File: src/rtl/fetch_stage.sv
// MIPS instruction-fetch stage: PC register, imem addressing and the IF/ID pipeline register.
// Optional build macro DELAY_SLOT_EN keeps the word fetched alongside a jump (branch delay slot).
module fetch_stage #(
   parameter logic [31:0] RESET_PC = 32'h0000_0000,
   parameter int          IMEM_AW  = 8,
   parameter int          CNT_W    = 16
) (
   input  logic               clk,
   input  logic               rst,
   input  logic               stall,
   input  logic               jump_en,
   input  logic [31:0]        jump_target,
   output logic [IMEM_AW-1:0] imem_addr,
   input  logic [31:0]        imem_rdata,
   output logic [31:0]        pc,
   output logic [31:0]        id_ins,
   output logic [31:0]        id_pc_plus4,
   output logic               id_valid,
   output logic [CNT_W-1:0]   fetch_count
);

   logic [31:0]      pc_q, pc_d;
   logic [31:0]      ins_q, ins_d;
   logic [31:0]      pc4_q, pc4_d;
   logic             valid_q, valid_d;
   logic [CNT_W-1:0] cnt_q, cnt_d;
   logic [31:0]      pc_plus4;

   assign pc_plus4 = pc_q + 32'd4;

   always_comb begin
      pc_d    = pc_q;
      ins_d   = ins_q;
      pc4_d   = pc4_q;
      valid_d = valid_q;
      cnt_d   = cnt_q;
      if (jump_en) begin
         // A jump wins over stall; the redirect target is always word aligned.
         pc_d = {jump_target[31:2], 2'b00};
`ifdef DELAY_SLOT_EN
         ins_d   = imem_rdata;
         pc4_d   = pc_plus4;
         valid_d = 1'b1;
         cnt_d   = cnt_q + CNT_W'(1);
`else
         ins_d   = 32'h0000_0000;
         pc4_d   = 32'h0000_0000;
         valid_d = 1'b0;
`endif
      end else if (!stall) begin
         pc_d    = pc_plus4;
         ins_d   = imem_rdata;
         pc4_d   = pc_plus4;
         valid_d = 1'b1;
         cnt_d   = cnt_q + CNT_W'(1);
      end
   end

   always_ff @(posedge clk) begin
      if (rst) begin
         pc_q    <= RESET_PC;
         ins_q   <= 32'h0000_0000;
         pc4_q   <= 32'h0000_0000;
         valid_q <= 1'b0;
         cnt_q   <= '0;
      end else begin
         pc_q    <= pc_d;
         ins_q   <= ins_d;
         pc4_q   <= pc4_d;
         valid_q <= valid_d;
         cnt_q   <= cnt_d;
      end
   end

   // Upper PC bits simply alias onto the smaller instruction memory.
   assign imem_addr   = pc_q[IMEM_AW+1:2];
   assign pc          = pc_q;
   assign id_ins      = ins_q;
   assign id_pc_plus4 = pc4_q;
   assign id_valid    = valid_q;
   assign fetch_count = cnt_q;

endmodule

File: config.mk
export PLATFORM = asap7
export DESIGN_NAME = fetch_stage
export DESIGN_NICKNAME = d
export VERILOG_FILES = /design/src/rtl/fetch_stage.sv
export SDC_FILE = /design/constraint.sdc
export NUM_CORES = 1
export LEC_CHECK = 0
export ABC_AREA = 1
export BUFFER_PORTS_ARGS = -buffer_cell BUFx2_ASAP7_75t_R
export CAP_MARGIN = 20
export CORE_MARGIN = 1.5
export CORE_UTILIZATION = 54
export CORNER = WC
export CTS_BUF_LIST = BUFx16f_ASAP7_75t_R
export DETAILED_ROUTE_END_ITERATION = 10
export PLACE_DENSITY = 0.88
export SYNTH_ARGS = -nofsm -noshare
export SYNTH_HDL_FRONTEND = slang
export SYNTH_SLANG_ARGS = --single-unit
File: constraint.sdc
# times in ps, capacitances in fF
create_clock -name clk -period 400 [get_ports clk]
set_clock_uncertainty 15 [all_clocks]
set_input_delay 40 -clock clk [delete_from_list [all_inputs] [get_ports clk]]
set_output_delay 40 -clock clk [all_outputs]
set_load 5 [all_outputs]
* Yosys cells after proc, flatten, opt, wreduce, memory -nomap -nowiden
Cells that the tools add are included.
** Operators by class
- Multiplexer cells :: 2
- Reduce and logical (&&, ||, !) cells :: 2
- Equal/unequal tests :: 1
- Bitwise operators :: 2
- $add $sub $neg :: 2
** Operators by type and width (count)
- 32-bit 2-to-1 mux :: 2
- 32-bit by 3-bit adder with 32-bit output, second input constant :: 1
- 16-bit by 1-bit adder with 16-bit output, second input constant :: 1
- 2-bit by 1-bit inequality test with 1-bit output, second input constant :: 1
- 1-bit inverter :: 2
- 2-bit AND reduction :: 1
- 2-bit OR reduction :: 1
** Storage, ports and cells
- Register bits :: 113

* Logic depth before layout (Yosys ltp)
Gate-level depths: netlist of run 1.
- Depth in word-level cells :: 3
- Mapped depth :: 9
- Gate-level depth less buffers :: 8

* Worst setup path before layout of run 1
OpenSTA, ideal clock, no wires.
- Path type :: flip-flop to flip-flop
- Start :: register pc_q[2] (netlist: pc[2])
- End :: register pc4_q[21] (netlist: id_pc_plus4[21])
- Path slack :: 16.3 ps
- Cell stages (with the launch flop) :: 9
- Clock period less this slack :: 383.7 ps
- Arrival time :: 338.8 ps
- Required time :: 355.1 ps
- Buffers on the path :: 0
- Path through :: DFFHQNx1 NOR2x2 NAND2x2 NOR2x2 NAND2x1 INVx2 AOI21x1 NOR2x1 AOI21x1
** Between the ends
- Longest elaborated chain between the ends :: 1
** RTL lines
- start, declared :: line 22 : logic [31:0] pc_q, pc_d;
- start signal, assigned :: line 67 : pc_q <= pc_d;
- 32-bit by 3-bit adder with 32-bit output :: line 29 : assign pc_plus4 = pc_q + 32'd4;
- end signal, assigned :: line 69 : pc4_q <= pc4_d;
- end, declared :: line 24 : logic [31:0] pc4_q, pc4_d;
Every way passes these cells.
A chain may end at the register's enable or synchronous reset.

* Final worst setup path of run 1
- Start :: register pc_q[17] (netlist: pc[17])
- End :: register pc_q[18] (netlist: pc[18])
** Between the ends
- Longest elaborated chain between the ends :: 3
** RTL lines
- 32-bit by 3-bit adder with 32-bit output :: line 29
- 32-bit 2-to-1 mux :: line 50 : end else if (!stall) begin
- 32-bit 2-to-1 mux :: line 37 : if (jump_en) begin
Every way passes these cells. The select of a mux whose other input is x is not followed.

==> impl_metrics.yaml, run 1 <==
final_layout:
  syn2layout_area_growth_pct: 24.73
  layoutNonFillerInstCount: 1015
  fill_cells: 789
  nNetsFinal: 988
  diodes: 0
  drive_gt1_share_pct: 45.72
worst_setup_path:
  rrSetupSlack_ps: 7
  rr_worst_depth: 7
  start_kind: "register"
  r2r-end: "pc[18]"
  r2r_start: "pc[17]"
  critical_path_class: "reg -> reg"
  cp_max_fo: 4
  crit_arrival_ps: 419
  worst_setup_path_end_kind: "register"
  cp.required_ps: 426
global_routing:
  grt.m3_usage_pct: 18.78
  grt_first_pass_wirelength_mm: 3.142
  grt-busiest-layer: "M2"
  grt_max_degree: 65
  use_m4_pct: 2.501
  grt_overflow: 0
  grt.total_usage_pct: 9.914
  grt_pass1_vias: 6292
  m2_usage_pct: 23.15
sta:
  hold_viol_final: 0
  max_freq_ghz: 2.546
  finalMaxSlewViolations: 0
  fin_crit_sh_pct: 98.21
  grt_setup_unrepaired: "yes"
  min_period_ps: 392.8
  slew-limit-headroom_pct: 22.86
  tightest_slew_ps: 246.8
  setup_viol: 0
  setup-tns-final_ps: 0
routing:
  wl_per_cell_um: 1.971
  m2Wirelength_um: 758
  dr.pass1.iters: 4
  drtIter0Drc: 135
  wl_m3_um: 898
  drc_errors: 0
  vias: 6636
  ant_nets: 0
  dr_wl_m4_um: 227
  wirelength_mm: 2.001
  via_per_inst: 6.538
logic_synthesis:
  postSynthAreaPerCell_um2: 0.1225
  synth_cell_types: 32
  syn_area_um2: 86.21
  ys_seq_area_share_pct: 36.87
  yosysWarnings: 1
  ys_seq_elements: 109
  synthesis.instances: 704
die:
  die_x_um: 15.64
  pin_count: 189
  die_area_um2: 244.5
  dieHeight_um: 15.64
  rows: 46
  start_util_pct: 55.17
  core_um2: 156.3
min_path:
  min_path_cells: 3
  holdPathEnd: "id_ins[2]"
  hold_class: "in -> reg"
  holdCritStartpoint: "imem_rdata[2]"
clock_network:
  cts_num_sinks: 109
  cts-htree-levels: 3
  clock_latency_ps: 68
  cts.reportedPaths.clkPinSlew_ps: 19
  cts_tree: "built"
  cts_max_path_buffers: 2
  cts_root_buf: "BUFx16f"
  numCtsBuffers: 9
pwr:
  vdd_ir_drop_max_mv: 2.482
  power_density_nw_per_um2: 5810
  finalPower_uw: 624.8
  p_leak_uw: 1.379
placement:
  io_buffers: 182
  routabilityCongestion: 0.5668
  dp.cells: 954
  place_hpwl_mm: 1.501
run_status:
  status: "complete, no violations"
flow_run:
  drv_cap: 0
[logic make-up after synthesis]
| group | synth area share (%) |
|---|---|
| flip-flops | 36.87 |
| AO/OA/AOI/OAI | 28.45 |
| XOR/XNOR | 2.638 |
| other | 0.05074 |
| buffers and inverters | 10.77 |
| AND/OR/NAND/NOR | 21.22 |
[synth_stat cells]
library cell / instances / share of area [%]
OR3x1: 3 / 0.30
NAND2x2: 8 / 1.4
OAI21x1: 14 / 1.9
AND2x2: 20 / 2.0
NOR3x1: 5 / 0.93
AND4x2: 1 / 0.14
AND3x1: 9 / 0.91
AOI21x1: 48 / 6.5
OR2x2: 1 / 0.10
NOR2x1: 58 / 5.9
AND4x1: 2 / 0.24
BUFx8: 1 / 0.20
AND2x4: 1 / 0.17
AO22x1: 6 / 0.91
XOR2x2: 12 / 2.2
BUFx2: 49 / 4.1
DFFHQNx1: 109 / 37
AOI211x1: 1 / 0.20
AOI22x1: 24 / 4.1
BUFx4f: 1 / 0.14
NAND3x1: 8 / 1.5
AO21x1: 25 / 2.5
TIELOx1: 1 / 0.051
INVx1: 120 / 6.1
AO32x1: 2 / 0.27
INVx2: 3 / 0.20
NOR2x2: 7 / 1.2
OA211x2: 3 / 0.41
OA21x2: 94 / 11
NAND2x1: 64 / 6.5
AO31x2: 2 / 0.54
XOR2x1: 2 / 0.41
[where the power goes]
| group | switching, uW | internal (uW) | total [uW] |
|---|---|---|---|
| clock | 97.1 | 139 | 236 |
| combinational | 66.6 | 46.5 | 114 |
| sequential | 7.13 | 267 | 275 |
[how the worst max path moves through the flow]
stage / to / startpoint / cells after the start / slack (ps)
floorplan: id_pc_plus4[21] / pc[2] / 8 / 16
global placement: pc[23] / pc[12] / 8 / 15
detailed placement: pc[18] / pc[12] / 7 / 9
CTS: pc[18] / pc[12] / 7 / 2
global route: pc[23] / pc[8] / 8 / -9
finish: pc[18] / pc[17] / 7 / 7
[layout make-up]
cell class	count	area [um^2]	area share (%)
clock buffer	10	3.208	2.983
clock inverter	4	0.3791	0.3525
inverter	123	5.453	5.071
multi-input combinational	420	45.21	42.05
sequential	109	31.78	29.56
tap	92	2.683	2.495
tie	4	0.1750	0.1627
timing repair buffer	253	18.63	17.33
[layout by cell type (no fill, tap or decap), types with 2 or more instances in the layout]
| master | instances |
|---|---|
| BUFx2 | 246 |
| AO21x1 | 25 |
| OAI21x1 | 14 |
| OA21x2 | 94 |
| INVx1 | 119 |
| XOR2x1 | 2 |
| DFFHQNx1 | 109 |
| OR3x1 | 3 |
| NOR2x2 | 8 |
| OA211x2 | 3 |
| NAND2x2 | 9 |
| BUFx3 | 5 |
| NOR3x1 | 5 |
| AND3x1 | 9 |
| NAND2x1 | 63 |
| AND2x2 | 20 |
| AO22x1 | 6 |
| TIELOx1 | 4 |
| AO31x2 | 2 |
| INVx5 | 2 |
| NOR2x1 | 57 |
| AND4x1 | 2 |
| XOR2x2 | 12 |
| INVx2 | 4 |
| AOI21x1 | 48 |
| NAND3x1 | 8 |
| BUFx16f | 10 |
| AOI22x1 | 24 |
| AO32x1 | 2 |
[timing repair]
action / 4_1_cts / 5_1_grt
hold endpoints to repair: 33 / 0
hold buffers: 33 / 0
endpoints found under the setup margin: 0 / 18
setup buffers: 0 / 14
resized for setup: 0 / 2
[registers in the layout, summed over array words and instances, names as in the netlist]
| signal | flops |
|---|---|
| id_ins | 32 |
| id_pc_plus4 | 30 |
| pc | 30 |
| fetch_count | 16 |
| id_valid | 1 |
[critical path: stages (launching register included)]
cell and delay, ps:
DFFHQNx1 101, NOR2x1 45, NAND2x1 38, NOR2x1 39, NAND2x2 39, XOR2x1 47, NAND2x1 19, AOI21x1 21
[per-layer routing]
metal / part of all wire (%) / vias to the layer above
M1: - / 2654
M2: 38 / 3437
M3: 45 / 434
M4: 11 / 111
M5: 5.8 / 0
M6: 0 / 0
M7: 0 / -
[through the flow]
stage,hold WS [ps],util (%),setup slack [ps],instance area [um^2]
after floorplan,35.30,-,16.29,86.34
after global placement,63.47,64.25,15.17,100.4
after detailed placement,64.08,64.25,8.627,100.4
after CTS,15.49,68.08,2.031,106.4
after global routing,14.29,68.81,-8.565,107.5
final,16.89,68.81,7.177,107.5
No activity file was read; power rests on OpenSTA's default activity.
==> inputs of run 2 (changes only) <==
RECOVER_POWER = 50   (was unset)
==> run 2 against run 1 <==
  * The flow now finishes with violations (slew limit)
  * Via count increased by 0.95%
  * Clock-buffer cell count unchanged
  * Non-clock buffer count unchanged
  * Power increased by 0.20%
  * Global-route usage unchanged
  * Clock power about the same
  * Hold slack about the same
  * Sequential share of layout area about the same
  * Critical path depth unchanged
  * Cell area about the same
  * Register-to-register slack about the same
  * Final cell count unchanged
==> impl_metrics.yaml, run 2 (synthesized netlist as in run 1, its figures left out) <==
routing:
  wl_per_cell_um: 1.975
  ant_nets: 0
  drtIter0Drc: 148
  dr.pass1.iters: 4
  drc_errors: 0
  via_per_inst: 6.600
  wirelength_mm: 2.005
  vias: 6699
clock_network:
  cts_max_path_buffers: 2
  clock_latency_ps: 68
  cts_num_sinks: 109
  cts_root_buf: "BUFx16f"
  cts-htree-levels: 3
  numCtsBuffers: 9
  cts_tree: "built"
  cts.reportedPaths.clkPinSlew_ps: 19
worst_setup_path:
  crit_chain: "NOR2x1 > NAND2x1 > NOR2x1 > NAND2x2 > XOR2x1 > NAND2x1 > AOI21x1"
  rr_worst_depth: 7
  cp.required_ps: 426
  crit_arrival_ps: 419
  start_kind: "register"
  r2r_start: "pc[17]"
  rrSetupSlack_ps: 7
  critical_path_class: "reg -> reg"
  cp_max_fo: 4
  crit_path_max_incr_delay_ps: 101
  worst_setup_path_end_kind: "register"
  cpMaxStageDelayCell: "DFFHQNx1"
  r2r-end: "pc[18]"
run_status:
  violations: "slew limit"
  status: "finished with violations"
pwr:
  swShare_pct: 27.45
  vdd_ir_drop_max_mv: 2.486
  p_leak_uw: 1.377
  power.switching_uw: 171.9
  finalPower_uw: 626.0
  combPwrFrac_pct: 18.3
  clkPwrFrac_pct: 37.8
  p_seq_share_pct: 43.9
  power_density_nw_per_um2: 5825
  p_int_uw: 452.8
final_layout:
  drive_gt1_share_pct: 45.72
  fill_cells: 789
  largest_reg_flops: 32
  final_common_cell: "BUFx2"
  layoutNonFillerInstCount: 1015
  nNetsFinal: 988
  diodes: 0
  syn2layout_area_growth_pct: 24.66
  design_area_um2: 107.5
  layout_common_cells: "BUFx2 (248), INVx1 (119), DFFHQNx1 (109)"
placement:
  routabilityCongestion: 0.5668
  io_buffers: 182
  place_hpwl_mm: 1.501
  dp.cells: 954
  placed_cell_area_um2: 100.4
sta:
  slew-limit-headroom_pct: -12.10
  setup_viol: 0
  finalMaxSlewViolations: 65
  fin_crit_sh_pct: 98.16
  tightest_slew_ps: 358.7
  min_period_ps: 392.6
  max_freq_ghz: 2.547
  grt_setup_unrepaired: "yes"
  hold_viol_final: 0
die:
  core_um2: 156.3
  die_area_um2: 244.5
  die_x_um: 15.64
  pin_count: 189
  start_util_pct: 55.17
  dieHeight_um: 15.64
  rows: 46
min_path:
  hold_class: "in -> reg"
  min_path_cells: 4
  holdCritStartpoint: "jump_target[27]"
  holdPathEnd: "pc[27]"
global_routing:
  grt_first_pass_wirelength_mm: 3.142
  grt_max_degree: 65
  grt.total_usage_pct: 9.914
  grt_pass1_vias: 6292
  grt_overflow: 0
flow_run:
  drv_cap: 0
## run 2: changes by cell type in the layout (fill, tap and decap cells not counted)
cell | previous run | this run
BUFx2 | 246 | 248
BUFx3 | 5 | 4
BUFx5 | 1 | 0
## run 2: cell type report
type / count / area, um^2 / share of cell area (%)
Clock buffer: 10 / 3.208 / 2.985
Clock inverter: 4 / 0.3791 / 0.3527
Inverter: 123 / 5.453 / 5.074
Multi-Input combinational cell: 420 / 45.21 / 42.07
Sequential cell: 109 / 31.78 / 29.58
Tap cell: 92 / 2.683 / 2.496
Tie cell: 4 / 0.1750 / 0.1628
Timing Repair Buffer: 253 / 18.57 / 17.28
## run 2: worst max path at each step
stage	start	end	slack (ps)	cells after the start
detailed placement	pc[12]	pc[18]	9	7
floorplan	pc[2]	id_pc_plus4[21]	16	8
CTS	pc[12]	pc[18]	2	7
finish	pc[17]	pc[18]	7	7
global placement	pc[12]	pc[23]	15	8
global route	pc[8]	pc[23]	-9	8
## run 2: critical path, delay by kind of cell, from the launching register on
kind / cells / cell delay, ps
compound gates: 1 / 21
xor+xnor: 1 / 47
flops: 1 / 101
simple gates: 5 / 181
## run 2: power by group through the flow
stage / sequential, uW / combinational, uW / clock (uW)
finish: 275 / 114 / 237
global route: 275 / 119 / 247
CTS: 275 / 113 / 238
detailed placement: 282 / 108 / 0
global placement: 282 / 108 / 0
floorplan: 282 / 80.0 / 0
## run 2: routing by layer
metal / up-vias / GRT usage [%] / routed length [um]
M5: 0 / 4.035 / 117
M2: 3506 / 23.15 / 761
M3: 428 / 18.78 / 901
M6: 0 / 0 / 0
M4: 111 / 2.501 / 225
M7: - / 0 / 0
M1: 2654 / - / -
## run 2: what timing repair did
item,CTS,global route
setup buffers,0,14
hold buffers,33,0
gates resized for setup,0,2
setup endpoints to repair,0,18
hold endpoints to repair,33,0
## run 2: per-stage QoR
stage	utilization, %	TNS [ps]	hold slack [ps]	setup slack (ps)
CTS	68.08	0	15.49	2.031
global route	68.77	-34.32	15.06	-8.565
detailed placement	64.25	0	64.08	8.627
floorplan	-	0	35.30	16.29
global placement	64.25	0	63.47	15.17
finish	68.77	0	16.86	7.372
==> inputs of run 3 (changes only) <==
REMOVE_ABC_BUFFERS = 1   (was unset)
SLEW_MARGIN = 20   (was unset)
==> run 3 against run 2 <==
  * Core utilization shrank 0.10 points
  * Sequential share of layout area about the same
  * Non-clock buffer count decreased by 1
  * Sequential power barely moved
  * Fmax grew 0.12%
  * Worst setup slack better by 0.48 ps
  * Global-route usage is 0.14 points lower
  * Clock power fell by 5%
  * Largest power group unchanged
  * Critical path depth grew 1
  * The flow now finishes without violations
==> impl_metrics.yaml, run 3 (synthesized netlist as in run 1, its figures left out) <==
run_status:
  status: "complete, no violations"
die:
  die_area_um2: 244.5
  start_util_pct: 55.17
  die_x_um: 15.64
  pin_count: 189
  core_um2: 156.3
  rows: 46
  dieHeight_um: 15.64
pwr:
  power.switching_uw: 172.0
  p_seq_share_pct: 44.8
  power_density_nw_per_um2: 5720
  vdd_ir_drop_max_mv: 3.746
  p_int_uw: 440.4
  p_leak_uw: 1.366
  swShare_pct: 28.02
  clkPwrFrac_pct: 36.6
  combPwrFrac_pct: 18.6
global_routing:
  grt.total_usage_pct: 9.776
  grt-busiest-layer: "M2"
  use_m4_pct: 3.415
  grt_max_degree: 53
  grt_first_pass_wirelength_mm: 3.108
  grt.m3_usage_pct: 19.42
  m2_usage_pct: 21.61
  grt_pass1_vias: 6240
  grt_overflow: 0
clock_network:
  cts_tree: "built"
  cts_max_path_buffers: 2
  cts-htree-levels: 3
  numCtsBuffers: 9
  cts.repair.resized: 0
  cts.reportedPaths.clkPinSlew_ps: 19
  clock_latency_ps: 70
  cts_num_sinks: 109
  cts_root_buf: "BUFx16f"
routing:
  drtIter0Drc: 84
  dr_wl_m4_um: 223
  m2Wirelength_um: 740
  via_per_inst: 6.651
  wl_per_cell_um: 1.960
  wirelength_mm: 1.989
  wl_m3_um: 929
  ant_nets: 0
  dr.pass1.iters: 4
  vias: 6751
  drc_errors: 0
final_layout:
  layout_common_cells: "BUFx2 (245), INVx1 (120), DFFHQNx1 (109)"
  utilization_pct: 68.67
  design_area_um2: 107.3
  diodes: 0
  nNetsFinal: 987
  layoutNonFillerInstCount: 1015
  final_common_cell: "BUFx2"
  largest_reg_flops: 32
  drive_gt1_share_pct: 45.29
  syn2layout_area_growth_pct: 24.47
sta:
  finalMaxSlewViolations: 0
  tightest_slew_ps: 203.0
  hold_viol_final: 0
  holdWs_ps: 15.90
  setup-tns-final_ps: 0
  min_period_ps: 392.1
  grt_setup_unrepaired: "yes"
  setup_viol: 0
  max_freq_ghz: 2.550
  fin_crit_sh_pct: 98.04
  slew-limit-headroom_pct: 36.56
worst_setup_path:
  cp_max_fo: 4
  crit_path_max_incr_delay_ps: 99
  cpMaxStageDelayCell: "DFFHQNx1"
  rr_worst_depth: 8
  r2r-end: "id_pc_plus4[21]"
  r2r_start: "pc[16]"
  crit_path_frequent_cell: "NOR2x1"
  crit_arrival_ps: 419
  crit_chain: "NOR2x1 > NAND2x1 > NOR2x1 > NAND2x1 > INVx2 > AOI21x1 > NOR2x1 > AOI21x1"
  start_kind: "register"
  path_delay_family: "simple AND/OR/NAND/NOR gates"
  worst_setup_path_end_kind: "register"
  critical_path_class: "reg -> reg"
  rrSetupSlack_ps: 8
  crit_buf_inv: 1
  cp.required_ps: 426
min_path:
  min_path_cells: 4
  holdPathEnd: "pc[12]"
  hold_class: "in -> reg"
  holdCritStartpoint: "jump_target[12]"
placement:
  dp.cells: 958
  placed_cell_area_um2: 100.8
  place_hpwl_mm: 1.522
  routabilityCongestion: 0.5735
  io_buffers: 182
flow_run:
  drv_cap: 0
## run 3: cell types whose count changed in the layout (fill, tap and decap cells not counted), sizes merged
cell	change
CKINVDC	+1
INV	+1
BUF	-2
## run 3: power groups by stage
| stage | logic [uW] | clock network, uW | registers [uW] |
|---|---|---|---|
| floorplan | 70.5 | 0 | 282 |
| global placement | 108 | 0 | 282 |
| detailed placement | 109 | 0 | 282 |
| CTS | 114 | 226 | 275 |
| global route | 119 | 234 | 275 |
| finish | 114 | 225 | 275 |
## run 3: how the worst max path moves through the flow
stage,startpoint,to,slack [ps],cells after the start
detailed placement,pc[8],pc[18],15,7
finish,pc[16],id_pc_plus4[21],8,8
global route,pc[8],pc[9],-2,7
floorplan,stall,pc[3],-445,5
CTS,pc[7],pc[9],7,7
global placement,pc[12],pc[18],18,7
## run 3: final cells by class
class	instances	area, um^2
fillers	787	48.96
clock buffers	9	2.887
well taps	92	2.683
flip-flops and latches	109	31.78
repair buffers	252	18.59
tie cells	4	0.1750
clock inverters	6	0.6998
multi-input cells	420	45.04
inverters	123	5.453
## run 3: layer usage
metal	part of all wire, %	up-vias
M6	0	0
M1	-	2653
M5	4.8	0
M4	11	102
M7	0	-
M3	47	422
M2	37	3574
## run 3: worst reg2reg max path: stages, from the launching register on
cell and delay (ps):
DFFHQNx1 99, NOR2x1 44, NAND2x1 39, NOR2x1 37
NAND2x1 37, INVx2 21, AOI21x1 28, NOR2x1 25
AOI21x1 20
## run 3: per-stage QoR
| step | total power, uW | worst slack, ps |
|---|---|---|
| global route | 628.5 | -2.345 |
| CTS | 614.7 | 6.529 |
| global placement | 390.0 | 18.21 |
| floorplan | 352.6 | -444.7 |
| finish | 613.8 | 7.854 |
| detailed placement | 390.7 | 14.91 |
## run 3: timing repair
action / CTS / global route
endpoints found under the setup margin: 0 / 15
hold endpoints to repair: 32 / 0
hold buffers: 34 / 0
setup buffers: 0 / 8
